--- src/rtl/regfile_sequencer_pkg.sv ---
// Shared definitions for the register file sequencer: opcodes, instruction
// layout and state encoding.
package regfile_sequencer_pkg;

    localparam logic [1:0] OP_ADD = 2'b00;
    localparam logic [1:0] OP_SUB = 2'b01;
    localparam logic [1:0] OP_AND = 2'b10;
    localparam logic [1:0] OP_MOV = 2'b11;

    localparam logic [7:0] HALT_INSTR = 8'hFF;

    localparam logic [2:0] ST_IDLE = 3'd0;
    localparam logic [2:0] ST_READ = 3'd1;
    localparam logic [2:0] ST_EXEC = 3'd2;
    localparam logic [2:0] ST_WB   = 3'd3;
    localparam logic [2:0] ST_HALT = 3'd4;

    localparam int OP_HI  = 7;
    localparam int OP_LO  = 6;
    localparam int RD_HI  = 5;
    localparam int RD_LO  = 4;
    localparam int RS1_HI = 3;
    localparam int RS1_LO = 2;
    localparam int RS2_HI = 1;
    localparam int RS2_LO = 0;

    typedef struct packed {
        logic [1:0] op;
        logic [1:0] rd;
        logic [1:0] rs1;
        logic [1:0] rs2;
    } instr_t;

    function automatic instr_t decode_instr(input logic [7:0] raw);
        instr_t d;
        d.op  = raw[OP_HI:OP_LO];
        d.rd  = raw[RD_HI:RD_LO];
        d.rs1 = raw[RS1_HI:RS1_LO];
        d.rs2 = raw[RS2_HI:RS2_LO];
        return d;
    endfunction

endpackage

--- src/rtl/regfile_sequencer_alu.sv ---
// Combinational ALU used in the EXEC step of the sequencer.
// Carry is the ADD carry-out or the SUB borrow; logic ops clear it.
module seq_alu
    import regfile_sequencer_pkg::*;
#(
    parameter int DATA_W = 8
) (
    input  logic [1:0]        op,
    input  logic [DATA_W-1:0] a,
    input  logic [DATA_W-1:0] b,
    output logic [DATA_W-1:0] res,
    output logic              carry,
    output logic              zero
);

    logic [DATA_W:0] sum;

    assign sum = {1'b0, a} + {1'b0, b};

    always_comb begin
        res   = '0;
        carry = 1'b0;
        case (op)
            OP_ADD: begin
                res   = sum[DATA_W-1:0];
                carry = sum[DATA_W];
            end
            OP_SUB: begin
                res   = a - b;
                carry = (a < b);
            end
            OP_AND: res = a & b;
            OP_MOV: res = a;
            default: res = '0;
        endcase
    end

    assign zero = (res == '0);

endmodule

--- src/rtl/regfile_sequencer.sv ---
// Multi-cycle sequencer: accepts an instruction, reads two registers, runs the
// ALU and writes the result back with a one-cycle strobe.
module regfile_sequencer
    import regfile_sequencer_pkg::*;
#(
    parameter int DATA_W = 8,
    parameter int CNT_W  = 8
) (
    input  logic              clk,
    input  logic              rst,
    input  logic              instr_valid,
    input  logic [7:0]        instr_data,
    output logic              instr_ready,
    output logic [1:0]        rf_read_reg1,
    output logic [1:0]        rf_read_reg2,
    input  logic [DATA_W-1:0] rf_read_data1,
    input  logic [DATA_W-1:0] rf_read_data2,
    output logic              rf_reg_write,
    output logic [1:0]        rf_write_reg,
    output logic [DATA_W-1:0] rf_write_data,
    output logic              busy,
    output logic              halted,
    output logic              flag_zero,
    output logic              flag_carry,
    output logic [CNT_W-1:0]  retired
);

    logic [2:0]        state;
    instr_t            ir;
    logic [DATA_W-1:0] op_a;
    logic [DATA_W-1:0] op_b;
    logic [DATA_W-1:0] result;
    logic [DATA_W-1:0] alu_res;
    logic              alu_carry;
    logic              alu_zero;

    seq_alu #(.DATA_W(DATA_W)) u_alu (
        .op    (ir.op),
        .a     (op_a),
        .b     (op_b),
        .res   (alu_res),
        .carry (alu_carry),
        .zero  (alu_zero)
    );

    assign instr_ready   = (state == ST_IDLE) && !rst;
    assign busy          = (state == ST_READ) || (state == ST_EXEC) || (state == ST_WB);
    assign rf_read_reg1  = ir.rs1;
    assign rf_read_reg2  = ir.rs2;
    assign rf_reg_write  = (state == ST_WB);
    assign rf_write_reg  = ir.rd;
    assign rf_write_data = result;

    // Operands are captured in READ, so a destination that aliases a source
    // is safe: the writeback happens two edges later.
    always_ff @(posedge clk) begin
        if (rst) begin
            state      <= ST_IDLE;
            ir         <= '0;
            op_a       <= '0;
            op_b       <= '0;
            result     <= '0;
            flag_zero  <= 1'b0;
            flag_carry <= 1'b0;
            retired    <= '0;
            halted     <= 1'b0;
        end else begin
            case (state)
                ST_IDLE: begin
                    if (instr_valid) begin
                        ir <= decode_instr(instr_data);
                        if (instr_data == HALT_INSTR) begin
                            state  <= ST_HALT;
                            halted <= 1'b1;
                        end else begin
                            state <= ST_READ;
                        end
                    end
                end
                ST_READ: begin
                    op_a  <= rf_read_data1;
                    op_b  <= rf_read_data2;
                    state <= ST_EXEC;
                end
                ST_EXEC: begin
                    result     <= alu_res;
                    flag_zero  <= alu_zero;
                    flag_carry <= alu_carry;
                    state      <= ST_WB;
                end
                ST_WB: begin
                    retired <= retired + CNT_W'(1);
                    state   <= ST_IDLE;
                end
                ST_HALT: state <= ST_HALT;
                default: state <= ST_IDLE;
            endcase
        end
    end

endmodule

--- config.mk ---
export PLATFORM = ihp-sg13g2
export DESIGN_NAME = regfile_sequencer
export DESIGN_NICKNAME = d
export VERILOG_FILES = /design/src/rtl/regfile_sequencer_pkg.sv /design/src/rtl/regfile_sequencer_alu.sv /design/src/rtl/regfile_sequencer.sv
export SDC_FILE = /design/constraint.sdc
export NUM_CORES = 1
export LEC_CHECK = 0
export CAP_MARGIN = 30
export CORE_MARGIN = 25
export CORE_UTILIZATION = 65
export DETAILED_ROUTE_END_ITERATION = 6
export DONT_BUFFER_PORTS = 1
export GPL_TIMING_DRIVEN = 0
export PLACE_DENSITY = 0.84
export SETUP_SLACK_MARGIN = 0.2
export SLEW_MARGIN = 20
export SYNTH_ARGS = -nofsm -noshare
export SYNTH_HDL_FRONTEND = slang
export SYNTH_SLANG_ARGS = --single-unit
--- constraint.sdc ---
create_clock -name clk -period 2.64 [get_ports clk]
set_input_delay 0.264 -clock clk [delete_from_list [all_inputs] [get_ports clk]]
set_output_delay 0.264 -clock clk [all_outputs]
set_load 0.01 [all_outputs]
== After elaboration in Yosys (flattened, before gate mapping) ==
Cells that the tools add are included.
Storage, ports and cells
  flip-flop bits (word level): 46
  bits of input ports: 27
  output and inout bits: 28
  logic and storage cells: 40
Cells by class
  add/sub/neg operators: 3
  magnitude comparators: 1
  equal/unequal tests: 9
  muxes and demuxes: 5
  bitwise logic cells: 1
  reduce and logical (&&, ||, !) cells: 9
Operators by type and width (number)
  $pmux 8 s4: 1
  $pmux 3 s4: 1
  $add 8x8->9: 1
  $add 8x1->8 const B: 1
  $and 8x8->8: 1
  $eq 8x8->1 const B: 1
  $logic_not 8->1: 1
  $lt 8x8->1: 1
  $sub 8x8->8: 1
  $eq 3x2->1 const B: 2
  $mux 3: 2
  $eq 2x2->1 const B: 2
  $eq 3x1->1 const B: 1
  $eq 3x3->1 const B: 1
  $logic_not 3->1: 1
  $reduce_and 3->1: 1
  $eq 2x1->1 const B: 1
  $logic_not 2->1: 1
  $logic_or 1x1->1: 2
  $ne 2x2->1 const B: 1
  $pmux 1 s2: 1
  $reduce_and 2->1: 1
  $logic_and 1x1->1: 1
  $logic_not 1->1: 1

== Logic depth before layout (Yosys ltp) ==
Gate-level depths: netlist of run 1.
  depth after elaboration: 4
  gate-level depth with buffers: 10
  mapped depth without buffers: 9

== Modules after synthesis ==
From an unflattened synthesis of run 1, not the netlist that was laid out.
Second synthesis, totals
  cell total of the unflattened synthesis: 391
  area total of the unflattened synthesis: 5755.1 sq um
By module, submodules not included
  regfile_sequencer: times used 1, cells each 213, area an instance 3979.0 sq um, sequential area each 2253.5 sq um
  seq_alu: times used 1, cells each 178, area an instance 1776.1 sq um, sequential area each 0.0 sq um

== Worst setup path before layout of run 1 ==
OpenSTA, ideal clock, no wires.
  kind: register to register
  from: register op_a[1]
  to: register flag_zero
  setup time: 117 ps
  arrival time: 1284 ps
  required time: 2523 ps
  path slack: 1239 ps
  cell stages (with the launch flop): 11
  buffers on the path: 1
  path through: dfrbpq_1 buf_16 nand2b_2 nand3_1 and4_1 o21ai_1 a21oi_1 nor4_2 nand4_1 a21oi_1 a21o_1
Between the ends
  longest elaborated chain between the ends: 3
  elaborated cells on any way between the ends: 5
  those cells by class: add/sub (2); mux (1); bitwise (1); reduce/logical (1)
Ends and longest elaborated chain
  start: declaration: RTL line regfile_sequencer.sv:30  | logic [DATA_W-1:0] op_a;
  start signal: assignment: RTL line regfile_sequencer.sv:81  | op_a <= rf_read_data1;
  $sub 8x8->8, or another cell as far along: RTL line regfile_sequencer_alu.sv:29  | res = a - b;
  $pmux 8 s4 (*): RTL line regfile_sequencer_alu.sv:23  | case (op)
  $logic_not 8->1 (*): RTL line regfile_sequencer_alu.sv:38  | assign zero = (res == '0);
  end signal: assignment: RTL line regfile_sequencer.sv:87  | flag_zero <= alu_zero;
  end: declaration: RTL line regfile_sequencer.sv:23  | output logic flag_zero,
Every way passes the cells marked *; elsewhere a longest branch is shown, timed or not.
A chain may end at the register's enable or synchronous reset.

== Worst setup path after layout of run 1 ==
Ends and elaborated chain as after synthesis.

==> impl.org, run 1 <==
** Setup path
- Delay of the slowest cell on the worst path :: 0.23 ns
- The worst setup path is of the reg2reg kind.
- The signal on the critical path passes through buf_16 > buf_1 > nand2b_2 > nand3_1 > and4_1 > o21ai_1 > a21oi_1 > nor4_2 > nand4_1 > a21oi_1 > a21o_1.
- Crit path DAT :: 1.98 ns
- In this design, the critical path's most frequently occurring cell is sg13g2_a21oi_1.
- Together, buffers and inverters on the worst path number 2.
- For this design, the slowest cell found on the critical path is sg13g2_dfrbpq_1.
- Kind of end point of the critical path :: flop
- Required time of the critical path :: 2.75 ns
- For flop-to-flop paths, the worst setup slack is 0.77 ns.
- In this design, the largest share of critical-path delay is due to simple AND/OR/NAND/NOR gates.
- The worst setup path is launched from a flop.
- Along the worst path, the maximum fanout reaches 8.

** Clock tree
- Clock slew seen by the registers of the worst setup and hold paths :: 0.05 ns
- TritonCTS clock tree :: built
- The tree is rooted in a sg13g2_buf_4.
- TritonCTS Sinks :: 46
- Setup bufs post-CTS :: 0
- The later pin in the worst-skew pair is clocked with a latency of 0.22 ns.
- Inserted Clock Buffers :: 9
- Deepest clock path buffer count :: 2
- Gates resized during post-CTS repair numbered 0.
- Depth of the CTS H-tree :: 3
- Hold repair after CTS inserted 0 buffers.

** Route
- Total DRC errors in the routed layout :: 0
- The routed design has 11.6 mm of wire.
- Number of iterations in the first detailed-routing pass :: 4
- Vias per inst :: 6.04
- The first routing iteration left 202 violations.
- Final ANT Viol Nets :: 0
- After detailed routing, the average wire length per cell comes to 24.0 um.
- Detailed routing inserted a total of 2904 vias.

** STA
- Post-layout min period :: 1.87 ns
- Based on the critical path, the design can be clocked at up to 534 MHz.
- Setup_tns :: 0 ns
- The worst path meets setup with 0.766 ns of slack.
- The number of max-fanout violations in the final report came to 0.
- Slew Viols, Final :: 0
- Headroom to the max-slew limit came out at 0.789.
- Final worst path period share :: 0.710
- At the pin with the least slew margin, the transition time is 0.530 ns.
- Clk_skew :: 0.00631 ns
- RSZ-0062 raised after global routing :: no
- Endpoints failing hold :: 0
- Setup violations remaining at the end of the flow were counted as 0.

** Cells and area
- After the last flow step, the layout net total stands at 508.
- 0 antenna diodes ended up in the layout.
- Counting the fill cells in the layout gives 390.
- Of the cells placed in the final design, the portion with a size suffix greater than 1 is 0.0707.
- The sequential cells in the finished layout cover a total of 0.00225 mm2.
- Summing all multi-input logic gate instances after layout gives 0.00291 mm2.
- Layout-stage area growth over the synthesis result :: 11.6%

** Floorplan
- The floorplan step defined a die boundary enclosing 0.0205 mm2.
- During tapcell insertion the tool placed 0 well taps.
- For this design the top-level I/O count stands at 55.
- Count of standard-cell rows :: 24
- Initial standard-cell utilization of the core :: 0.672
- Area of the placeable core :: 0.00840 mm2
- Y dimension of the die :: 143 um
- From left edge to right edge, the die measures 143 um.

** Placement
- DP HPWL :: 9.61 mm
- The count of buffers added on input and output ports is 0.
- Worst setup timing slack at the placement stage :: 0.809 ns
- At the end of routability-driven placement, the weighted congestion stood at 0.514.

** Min path
- The path class of the tightest hold or removal check is in2reg.

** Run
- Max-cap violations :: 0

** Global route
- Global-route wire length before repair :: 18.7 mm
- Global router's overall resource usage :: 0.0817
- GR Overflow Total :: 0
- Largest net degree at the start of global routing :: 9
- Antenna violations before repair :: 0
- The number of global-route vias before repair came to 2931.

** Synthesis
- After technology mapping, the gate count stands at 399.
- Warning count from the yosys run :: 1
- After synthesis the netlist holds a flip-flop and latch count of 46.
- Post-synthesis instance area :: 0.00565 mm2
- Share of synthesized area occupied by flip-flops and latches :: 0.399
- Count of distinct cell types in the synthesized netlist :: 38
- Each instance of the synthesized netlist takes up on average 14.2 um2.

** Run status
- Status :: finished clean

** Pwr
- Pwr dens :: 242 mW/mm2
- The worst-case IR drop observed on VDD is 2.69 mV.
- The analysis attributes to cell leakage a power of 0.161 uW.
==> synthesized netlist by cell type <==
master           number  area, um2
sg13g2_mux2_1         2       36.3
sg13g2_inv_2          2       14.5
sg13g2_nor2b_1       15        136
sg13g2_nand3b_1       2       25.4
sg13g2_mux2_2         2       39.9
sg13g2_buf_1         20        145
sg13g2_buf_4          4       58.1
sg13g2_and4_2         1       16.3
sg13g2_buf_2          1       9.07
sg13g2_buf_16         2       90.7
sg13g2_nor3_1         6       54.4
sg13g2_a22oi_1        3       32.5
sg13g2_nand3_1       18        163
sg13g2_a221oi_1       5       72.6
sg13g2_nor4_2         3       65.3
sg13g2_nand2_1       75        544
sg13g2_xor2_1         5       72.6
sg13g2_nor2_1        27        196
sg13g2_buf_8          5        118
sg13g2_or2_1          4       36.3
sg13g2_or3_1          4       50.8
sg13g2_nand2b_1      12        109
sg13g2_a21oi_2        1       14.5
sg13g2_tiehi          1       7.26
sg13g2_dfrbpq_1      46       2250
sg13g2_nor2b_2        1       12.7
sg13g2_a21o_1         4       50.8
sg13g2_or4_1          1       14.5
sg13g2_and2_1        14        127
sg13g2_and4_1         2       29.0
sg13g2_or2_2          2       21.8
sg13g2_o21ai_1       26        236
sg13g2_a21oi_1       52        472
sg13g2_xnor2_1        8        116
sg13g2_inv_1          8       43.5
sg13g2_nand2b_2       1       14.5
sg13g2_nor4_1         6       65.3
sg13g2_nand4_1        8       87.1
==> routing by layer <==
layer / wire [um] / track usage / vias up
Metal2: 6230 / 0.220 / 1289
Metal3: 4750 / 0.118 / 95
Metal1: - / - / 1516
Metal5: 38 / 0 / -
Metal4: 535 / 0.000919 / 4
==> area by class of cell <==
class,instances,area share
sequential,46,0.357
clock buffer,9,0.0207
buffer,32,0.0667
clock inverter,2,0.00173
tie,46,0.0529
inverter,10,0.00920
timing repair buffer,26,0.0299
multi-input combinational,310,0.462
==> cells in the final DEF, fill, tap and decap left out, types with 5 or more instances in the layout <==
master and n:
sg13g2_nand3_1 18, sg13g2_buf_8 5, sg13g2_nand2_1 75, sg13g2_and2_1 14, sg13g2_nor3_1 6, sg13g2_xnor2_1 8, sg13g2_o21ai_1 26, sg13g2_dfrbpq_1 46
sg13g2_inv_1 10, sg13g2_nand4_1 8, sg13g2_buf_1 46, sg13g2_xor2_1 5, sg13g2_buf_4 13, sg13g2_nor4_1 6, sg13g2_nor2b_1 15, sg13g2_nand2b_1 12
sg13g2_a221oi_1 5, sg13g2_tiehi 46, sg13g2_nor2_1 27, sg13g2_a21oi_1 52
==> worst paths after layout <==
kind / end / cells past startpoint / from
max reg2reg: flag_zero$_SDFFE_PP0P_ / 11 / op_a[1]$_SDFFE_PP0P_
min: op_b[7]$_SDFFE_PP0P_ / 2 / rf_read_data2[7]
max: flag_zero$_SDFFE_PP0P_ / 11 / op_a[1]$_SDFFE_PP0P_
min reg2reg: rf_write_reg[1]$_SDFFE_PP0P_ / 2 / rf_write_reg[1]$_SDFFE_PP0P_
==> cell families after synthesis <==
kind of cell,synth area share
DFF,0.399
and+or+nand+nor,0.313
other,0.00128
xor gates and xnor gates,0.0334
buffers and inverters,0.0848
muxes,0.0135
AOI/OAI and AO/OA,0.155
==> power by group <==
| group | internal [uW] | switching (uW) |
|---|---|---|
| clock | 128 | 153 |
| combinational | 100 | 146 |
| sequential | 983 | 19.2 |
==> worst register-to-register path, stage delays in order (launching register included) <==
cell and delay [ns]:
sg13g2_dfrbpq_1 0.23, sg13g2_buf_16 0.10, sg13g2_buf_1 0.14, sg13g2_nand2b_2 0.15
sg13g2_nand3_1 0.11, sg13g2_and4_1 0.14, sg13g2_o21ai_1 0.20, sg13g2_a21oi_1 0.13
sg13g2_nor4_2 0.19, sg13g2_nand4_1 0.14, sg13g2_a21oi_1 0.11, sg13g2_a21o_1 0.12
==> metrics by stage <==
stage	power (uW)	cell area [um2]	instances	hold slack, ns	utilization
global route	1600	6310	481	0.113	0.751
global placement	1230	5980	444	0.285	0.711
detailed placement	1260	6170	470	0.292	0.734
floorplan	1190	5980	444	0.276	-
CTS	1530	6310	481	0.127	0.751
finish	1530	6310	481	0.140	0.751
(Power assumes the default switching activity.)
==> run 2, diff against run 1 <==
--- a/config.mk
+++ b/config.mk
@@ -7,11 +7,11 @@
 export LEC_CHECK = 0
 export CAP_MARGIN = 30
 export CORE_MARGIN = 25
-export CORE_UTILIZATION = 65
+export CORE_UTILIZATION = 63
 export DETAILED_ROUTE_END_ITERATION = 6
 export DONT_BUFFER_PORTS = 1
 export GPL_TIMING_DRIVEN = 0
-export PLACE_DENSITY = 0.84
+export PLACE_DENSITY = 0.81
 export SETUP_SLACK_MARGIN = 0.2
 export SLEW_MARGIN = 20
 export SYNTH_ARGS = -nofsm -noshare
==> constraint.sdc (replaced) <==
create_clock -name clk -period 1.8 [get_ports clk]
set_input_delay 0.18 -clock clk [delete_from_list [all_inputs] [get_ports clk]]
set_output_delay 0.18 -clock clk [all_outputs]
set_load 0.01 [all_outputs]
==> impl.org, run 2 (same netlist as run 1, synthesis figures left out) <==
** Pwr
- Peak VDD IR :: 7.81 mV (+190%)
- Reported leakage power :: 0.153 uW (-5.2%)
- Pwr dens :: 341 mW/mm2 (+41%)

** Setup path
- Slowest library cell on the worst path :: sg13g2_dfrbpq_1
- Critical-path maximum fanout :: 5 (-3)
- Top delay family on crit path :: simple AND/OR/NAND/NOR gates
- The worst endpoint data arrival time was 1.78 ns (-0.20 ns).
- Buffers & Inverters on Critical Path :: 3 (+1)
- Delay of the slowest cell on the worst path :: 0.19 ns (-0.04 ns)
- The required time of the worst setup path is 1.91 ns (-0.84 ns).
- Kind of end point of the critical path :: flop
- Cell count of the worst reg-to-reg path :: 12 (+1)
- The cell depth of the worst setup path is 12 (+1).
- Cell-by-cell trace of the critical path :: buf_8 > buf_16 > or2_1 > buf_1 > nand3_1 > a21oi_2 > nor4_2 > or3_1 > a21oi_2 > mux2_1 > o21ai_1 > a21o_1
- Critical path startpoint category :: flop
- The cell that appears most often on the critical path is sg13g2_a21oi_2.
- Class of the most critical setup path :: reg2reg

** Global route
- GR Overflow Total :: 0 (unchanged)
- The pin count of the biggest net entering global routing came to 9 (unchanged).
- Global router's overall resource usage :: 0.0785 (-0.00325)
- The global-route wire length before repair came to 19.1 mm (+1.7%).
- The initial antenna violation count is 0 (unchanged).
- The number of global-route vias before repair was 2977 (+1.6%).

** Cells and area
- Most used cells in the layout excluding fill and tap cells :: 75 x sg13g2_nand2_1, 62 x sg13g2_buf_1, 50 x sg13g2_a21oi_1
- The net total in the final layout was 538 (+5.9%).
- The area occupied by multi-input gates came to 0.00296 mm2 (+1.5%).
- Filler cells :: 373 (-4.4%)
- Leaving out fill and tap cells, the most frequent cell in the layout is sg13g2_nand2_1.
- Register area :: 0.00226 mm2 (+0.24%)
- Number of antenna cells inserted :: 0 (unchanged)
- Cell area after layout :: 0.00670 mm2 (+6.2%)
- The utilization after layout is 0.785 (+0.0344).
- Share of layout cells above drive strength 1 :: 0.117 (+0.0467)
- Layout-stage area growth over the synthesis result :: 18.6%

** Clock tree
- The clock edge transition at the registers on the reported setup and hold paths was 0.05 ns (about the same).
- Depth of the CTS H-tree :: 3 (unchanged)
- Deepest clock path buffer count :: 2 (unchanged)
- TritonCTS built the clock tree.
- The count of clock tree sinks came to 46 (unchanged).
- In this run the clock root is driven by a sg13g2_buf_4.
- Inserted Clock Buffers :: 9 (unchanged)
- Clock latency on the worst-skew pair :: 0.23 ns (about the same)

** Route
- Vias per inst :: 6.01 (-0.52%)
- The routed wire length on Metal4 came to 726 um (+36%).
- Routed length on Metal2 :: 6.52 mm (+4.6%)
- The detailed-route via count was 3069 (+5.7%).
- Final ANT Viol Nets :: 0 (unchanged)
- The number of DRC markers after the initial detailed-route iteration was 261 (+29%).
- Total DRC errors in the routed layout :: 0 (unchanged)
- The number of iterations in the first detailed-routing pass came to 5 (+1).
- The average wire per cell in the routed design was 24.4 um (+1.5%).
- The sum of routed wire length over all layers was 12.5 mm (+7.8%).
- Metal3 routed wirelength :: 5.22 mm (+9.8%)

** STA
- RSZ-0062 raised after global routing :: yes
- Transition at the pin with the smallest max-transition slack :: 0.286 ns (-0.244 ns)
- The worst slew margin relative to its limit was 0.886 (+0.0975).
- Final Setup Violations :: 0 (unchanged)
- The total count of max-transition violations in the final report was 0 (unchanged).
- The clock period minus final worst setup slack is 1.66 ns (-0.211 ns).
- The number of hold-slack violations in the final timing report was 0 (unchanged).
- The number of max-fanout violations in the final report came to 0 (unchanged).
- The worst slack on hold paths came to 0.0528 ns (-0.0876 ns).
- Achievable Freq :: 601 MHz (+13%)
- The final critical-path share of the clock period came to 0.924 (+0.214).
- Setup_tns :: 0 ns (unchanged)
- The worst clock skew is 0.00592 ns (-0.000395 ns).

** Placement
- Number of buffer cells added on primary ports :: 0 (unchanged)
- Weighted congestion reported at the end of routability-driven placement :: 0.545 (+6.1%)
- Post-placement cell area :: 0.00617 mm2 (unchanged)
- The HPWL after detailed placement was 9.45 mm (-1.7%).

** Floorplan
- The die boundary width was 145 um (+1.0%).
- The die span in y was 145 um (+1.0%).
- The floorplan row count is 24 (unchanged).
- The starting density of the core came to 0.662 (-0.0103).
- The number of tap instances was 0 (unchanged).
- Die Footprint :: 0.0209 mm2 (+2.1%)
- The placeable core region was 0.00853 mm2 (+1.6%).
- IO Count :: 55 (unchanged)

** Run
- Max-cap violations :: 0 (unchanged)

** Min path
- The tightest min-delay check is of the in2reg type.
- The instance count along the most critical hold path was 2 (unchanged).

** Run status
- The run finished with clean final reports.
==> run 2: changes by cell type in the layout (fill, tap and decap cells not counted), moves of 2 or more <==
cell	previous run	this run
sg13g2_buf_2	1	9
sg13g2_dfrbpq_2	0	3
sg13g2_buf_1	46	62
sg13g2_nor3_2	0	3
sg13g2_dfrbpq_1	46	43
sg13g2_a21oi_2	1	3
sg13g2_and2_1	14	12
sg13g2_and2_2	0	2
sg13g2_nor3_1	6	3
sg13g2_a21oi_1	52	50
sg13g2_buf_8	5	9
==> run 2: metal layers <==
metal / GRT usage / vias to the layer above / share of wire
Metal5: 0 / - / 0
Metal2: 0.204 / 1357 / 0.52
Metal4: 0.000856 / 0 / 0.058
Metal3: 0.119 / 140 / 0.42
Metal1: - / 1572 / -
==> run 2: worst paths after layout <==
check | slack, ns | start | to
setup / recovery | 0.14 | op_a[4]$_SDFFE_PP0P_ | flag_zero$_SDFFE_PP0P_
hold / removal | 0.05 | rf_read_data1[6] | op_a[6]$_SDFFE_PP0P_
setup reg to reg | 0.14 | op_a[4]$_SDFFE_PP0P_ | flag_zero$_SDFFE_PP0P_
hold reg to reg | 0.30 | rf_read_reg1[0]$_SDFFE_PP0P_ | rf_read_reg1[0]$_SDFFE_PP0P_
==> run 2: cell type report <==
class	count	share of cell area
buffer	32	0.0642
clock buffer	9	0.0195
sequential	46	0.337
multi-input combinational	310	0.441
tie	46	0.0498
inverter	10	0.00867
clock inverter	2	0.00162
timing repair buffer	56	0.0780
==> run 2: through the flow <==
stage | worst slack, ns | std cells | total power [uW]
after floorplan | 0.399 | 444 | 1750
after global placement | 0.230 | 444 | 1810
after detailed placement | 0.00120 | 470 | 1840
after CTS | 0.166 | 497 | 2270
after global routing | 0.0359 | 511 | 2380
final | 0.137 | 511 | 2280
==> run 2: worst register-to-register path: cells and delay by family, from the launching register on <==
kind / cells / stage delay (ns)
simple gates: 4 / 0.51
compound gates: 4 / 0.48
buf+inv: 3 / 0.23
flops: 1 / 0.19
mux: 1 / 0.13
==> run 2: timing repair <==
action / 4_1_cts / 5_1_grt
endpoints found under the hold margin: 0 / 0
pin swaps: 21 / 20
setup endpoints to repair: 13 / 8
hold buffers: 0 / 0
setup buffers: 16 / 14
gates resized for setup: 27 / 9
==> run 2: power by group <==
| group | total (uW) | internal [uW] | switching (uW) |
|---|---|---|---|
| clock | 412 | 187 | 225 |
| combinational | 401 | 175 | 226 |
| sequential | 1470 | 1440 | 28.0 |
==> run 3, diff against run 2 <==
==> constraint.sdc (replaced) <==
create_clock -name clk -period 1.8 [get_ports clk]
set_input_delay 0 -clock clk [delete_from_list [all_inputs] [get_ports clk]]
set_output_delay 0 -clock clk [all_outputs]
set_load 0.01 [all_outputs]
==> impl.org, run 3 (same netlist as run 1, synthesis figures left out) <==
** Clock tree
- Clock tree synthesis selected as its root buffer the cell sg13g2_buf_4.
- The count of clock tree sinks was 46 (unchanged).
- Deepest clock path buffer count :: 2 (unchanged)
- The CTS buffer count came to 9 (unchanged).
- TritonCTS built the clock tree.
- The H-tree depth is 3 (unchanged).
- Clock latency on the worst-skew pair :: 0.23 ns (about the same)
- Clock slew seen by the registers of the worst setup and hold paths :: 0.04 ns (about the same)

** Cells and area
- Fraction of the core area covered by cells at the end of the flow :: 0.835 (+0.0500)
- Most frequent standard cell in the layout excluding fill and tap cells :: sg13g2_nand2_1
- Number of standard cells in the final layout excluding fillers :: 538 (+5.3%)
- Filler cells :: 319 (-14%)
- The area of all placed cells without fillers came to 0.00713 mm2 (+6.4%).
- The net total in the final layout came to 565 (+5.0%).
- Share of layout cells above drive strength 1 :: 0.112 (-0.00589)
- Register area :: 0.00226 mm2 (unchanged)
- Multi-input combinational cell area :: 0.00296 mm2 (unchanged)
- Most used cells in the layout excluding fill and tap cells :: 75 x sg13g2_nand2_1, 63 x sg13g2_buf_1, 50 x sg13g2_a21oi_1
- Layout-stage area growth over the synthesis result :: 26.1%
- The total inserted antenna cells was 0 (unchanged).

** STA
- Post-layout min period :: 1.69 ns (+0.0232 ns)
- Pins over their fanout limit :: 0 (unchanged)
- Setup repair after global routing could not meet its margin everywhere.
- The final setup TNS is 0 ns (unchanged).
- The worst clock skew was 0.00400 ns (-0.00191 ns).
- Slew Viols, Final :: 0 (unchanged)
- Achievable Freq :: 593 MHz (-1.4%)
- The worst slack on hold paths came to 0.0242 ns (-0.0285 ns).
- Final worst path period share :: 0.937 (+0.0129)
- Endpoints failing hold :: 0 (unchanged)
- The worst slew margin relative to its limit was 0.868 (-0.0178).
- The transition time at the pin with the least slew margin came to 0.330 ns (+0.0446 ns).
- The number of setup violations in the final report was 0 (unchanged).

** Global route
- The number of global-route vias before repair is 3093 (+3.9%).
- GR Overflow Total :: 0 (unchanged)
- The overall track demand over capacity in global routing is 0.0842 (+0.00570).
- The global-route wire length before repair came to 20.3 mm (+6.8%).
- Antenna violations before repair :: 0 (unchanged)
- The pin count of the biggest net entering global routing was 9 (unchanged).

** Setup path
- The required time of the worst setup path came to 1.92 ns (about the same).
- Kind of end point of the critical path :: flop
- Critical-path maximum fanout :: 8 (+3)
- STA classifies the critical path startpoint as a flop.
- Class of the most critical setup path :: reg2reg
- Crit path DAT :: 1.80 ns (+0.02 ns)

** Pwr
- Peak VDD IR :: 7.43 mV (-4.9%)
- Reported leakage power :: 0.142 uW (-7.2%)
- Pwr dens :: 327 mW/mm2 (-4.2%)

** Floorplan
- The starting density of the core came to 0.662 (unchanged).
- IO Count :: 55 (unchanged)
- Area of the placeable core :: 0.00853 mm2 (unchanged)
- Die Footprint :: 0.0209 mm2 (unchanged)
- Die width :: 145 um (unchanged)
- Count of standard-cell rows :: 24 (unchanged)
- Y dimension of the die :: 145 um (unchanged)
- Inserted tap cell count :: 0 (unchanged)

** Placement
- The global placement routability congestion came to 0.545 (unchanged).
- DP HPWL :: 9.45 mm (unchanged)
- Post-placement cell area :: 0.00617 mm2 (unchanged)
- The number of I/O port buffers is 0 (unchanged).
- The number of placed instances, taps included is 470 (unchanged).

** Route
- The number of DRC violations after detailed routing was 0 (unchanged).
- The average wire per cell in the routed design is 25.2 um (+3.1%).
- The number of nets with antenna violations after detailed routing was 0 (unchanged).
- The sum of routed wire length over all layers came to 13.5 mm (+8.6%).
- The number of DRC markers after the initial detailed-route iteration is 286 (+9.6%).
- Total via count after detailed routing :: 3248 (+5.8%)
- The detailed-route vias per instance came to 6.04 (+0.52%).
- The number of iterations in the first detailed-routing pass is 5 (unchanged).

** Run status
- The flow ran to the end, and the final reports show no timing, DRC or antenna violations.

** Run
- Max-cap violations :: 0 (unchanged)

** Min path
- The min-delay analysis places its worst path in the category in2reg.
[run 3: changes by cell type in the layout (fill, tap and decap cells not counted)]
cell,delta
sg13g2_buf_1,+1
sg13g2_buf_4,-1
sg13g2_dlygate4sd3_1,+26
sg13g2_buf_2,+1
[run 3: per-stage QoR]
stage          total power (uW)  setup WS, ns
3_5_place_dp               1840       0.00120
3_3_place_gp               1810         0.230
6_report                   2330         0.114
4_1_cts                    2300         0.166
2_1_floorplan              1750         0.399
5_1_grt                    2420       0.00573
[run 3: final cells by class]
| type | instances | area share |
|---|---|---|
| inverter | 10 | 0.00815 |
| clock buffer | 9 | 0.0183 |
| buffer | 32 | 0.0603 |
| clock inverter | 2 | 0.00153 |
| sequential | 46 | 0.317 |
| multi-input combinational | 310 | 0.415 |
| tie | 46 | 0.0468 |
| timing repair buffer | 83 | 0.133 |
[run 3: repair_timing]
item,in CTS,in global routing
setup buffers,16,15
pin swaps,21,17
hold buffers,26,0
endpoints found under the setup margin,13,8
hold endpoints to repair,30,0
gates resized for setup,27,8
[run 3: worst paths after layout]
kind | start | endpoint | slack [ns] | cells past startpoint
worst max-delay path | op_b[1]$_SDFFE_PP0P_ | flag_zero$_SDFFE_PP0P_ | 0.11 | 11
worst min-delay path | instr_data[5] | state[2]$_SDFFE_PP0P_ | 0.02 | 4
worst max register to register | op_b[1]$_SDFFE_PP0P_ | flag_zero$_SDFFE_PP0P_ | 0.11 | 11
worst min register to register | rf_write_reg[0]$_SDFFE_PP0P_ | rf_write_reg[0]$_SDFFE_PP0P_ | 0.31 | 2
[run 3: routing by layer]
layer / global-route usage / vias to the layer above / wire [um]
Metal1: - / 1627 / -
Metal2: 0.227 / 1470 / 7210
Metal3: 0.120 / 149 / 5390
Metal4: 0.00278 / 2 / 914
Metal5: 0 / - / 14
[run 3: critical path, cell delays in order, from the launching register on]
cell and delay (ns):
sg13g2_dfrbpq_1 0.19, sg13g2_buf_8 0.07, sg13g2_buf_2 0.12, sg13g2_a22oi_1 0.09, sg13g2_or3_1 0.18, sg13g2_nand3_1 0.06, sg13g2_nand3_1 0.17, sg13g2_and4_1 0.16
sg13g2_nor4_2 0.15, sg13g2_nand4_1 0.16, sg13g2_a21oi_2 0.09, sg13g2_a21o_1 0.11
[run 3: report_power, final]
group | switching, uW | internal (uW)
Sequential | 28.4 | 1440
Clock | 228 | 187
Combinational | 238 | 204
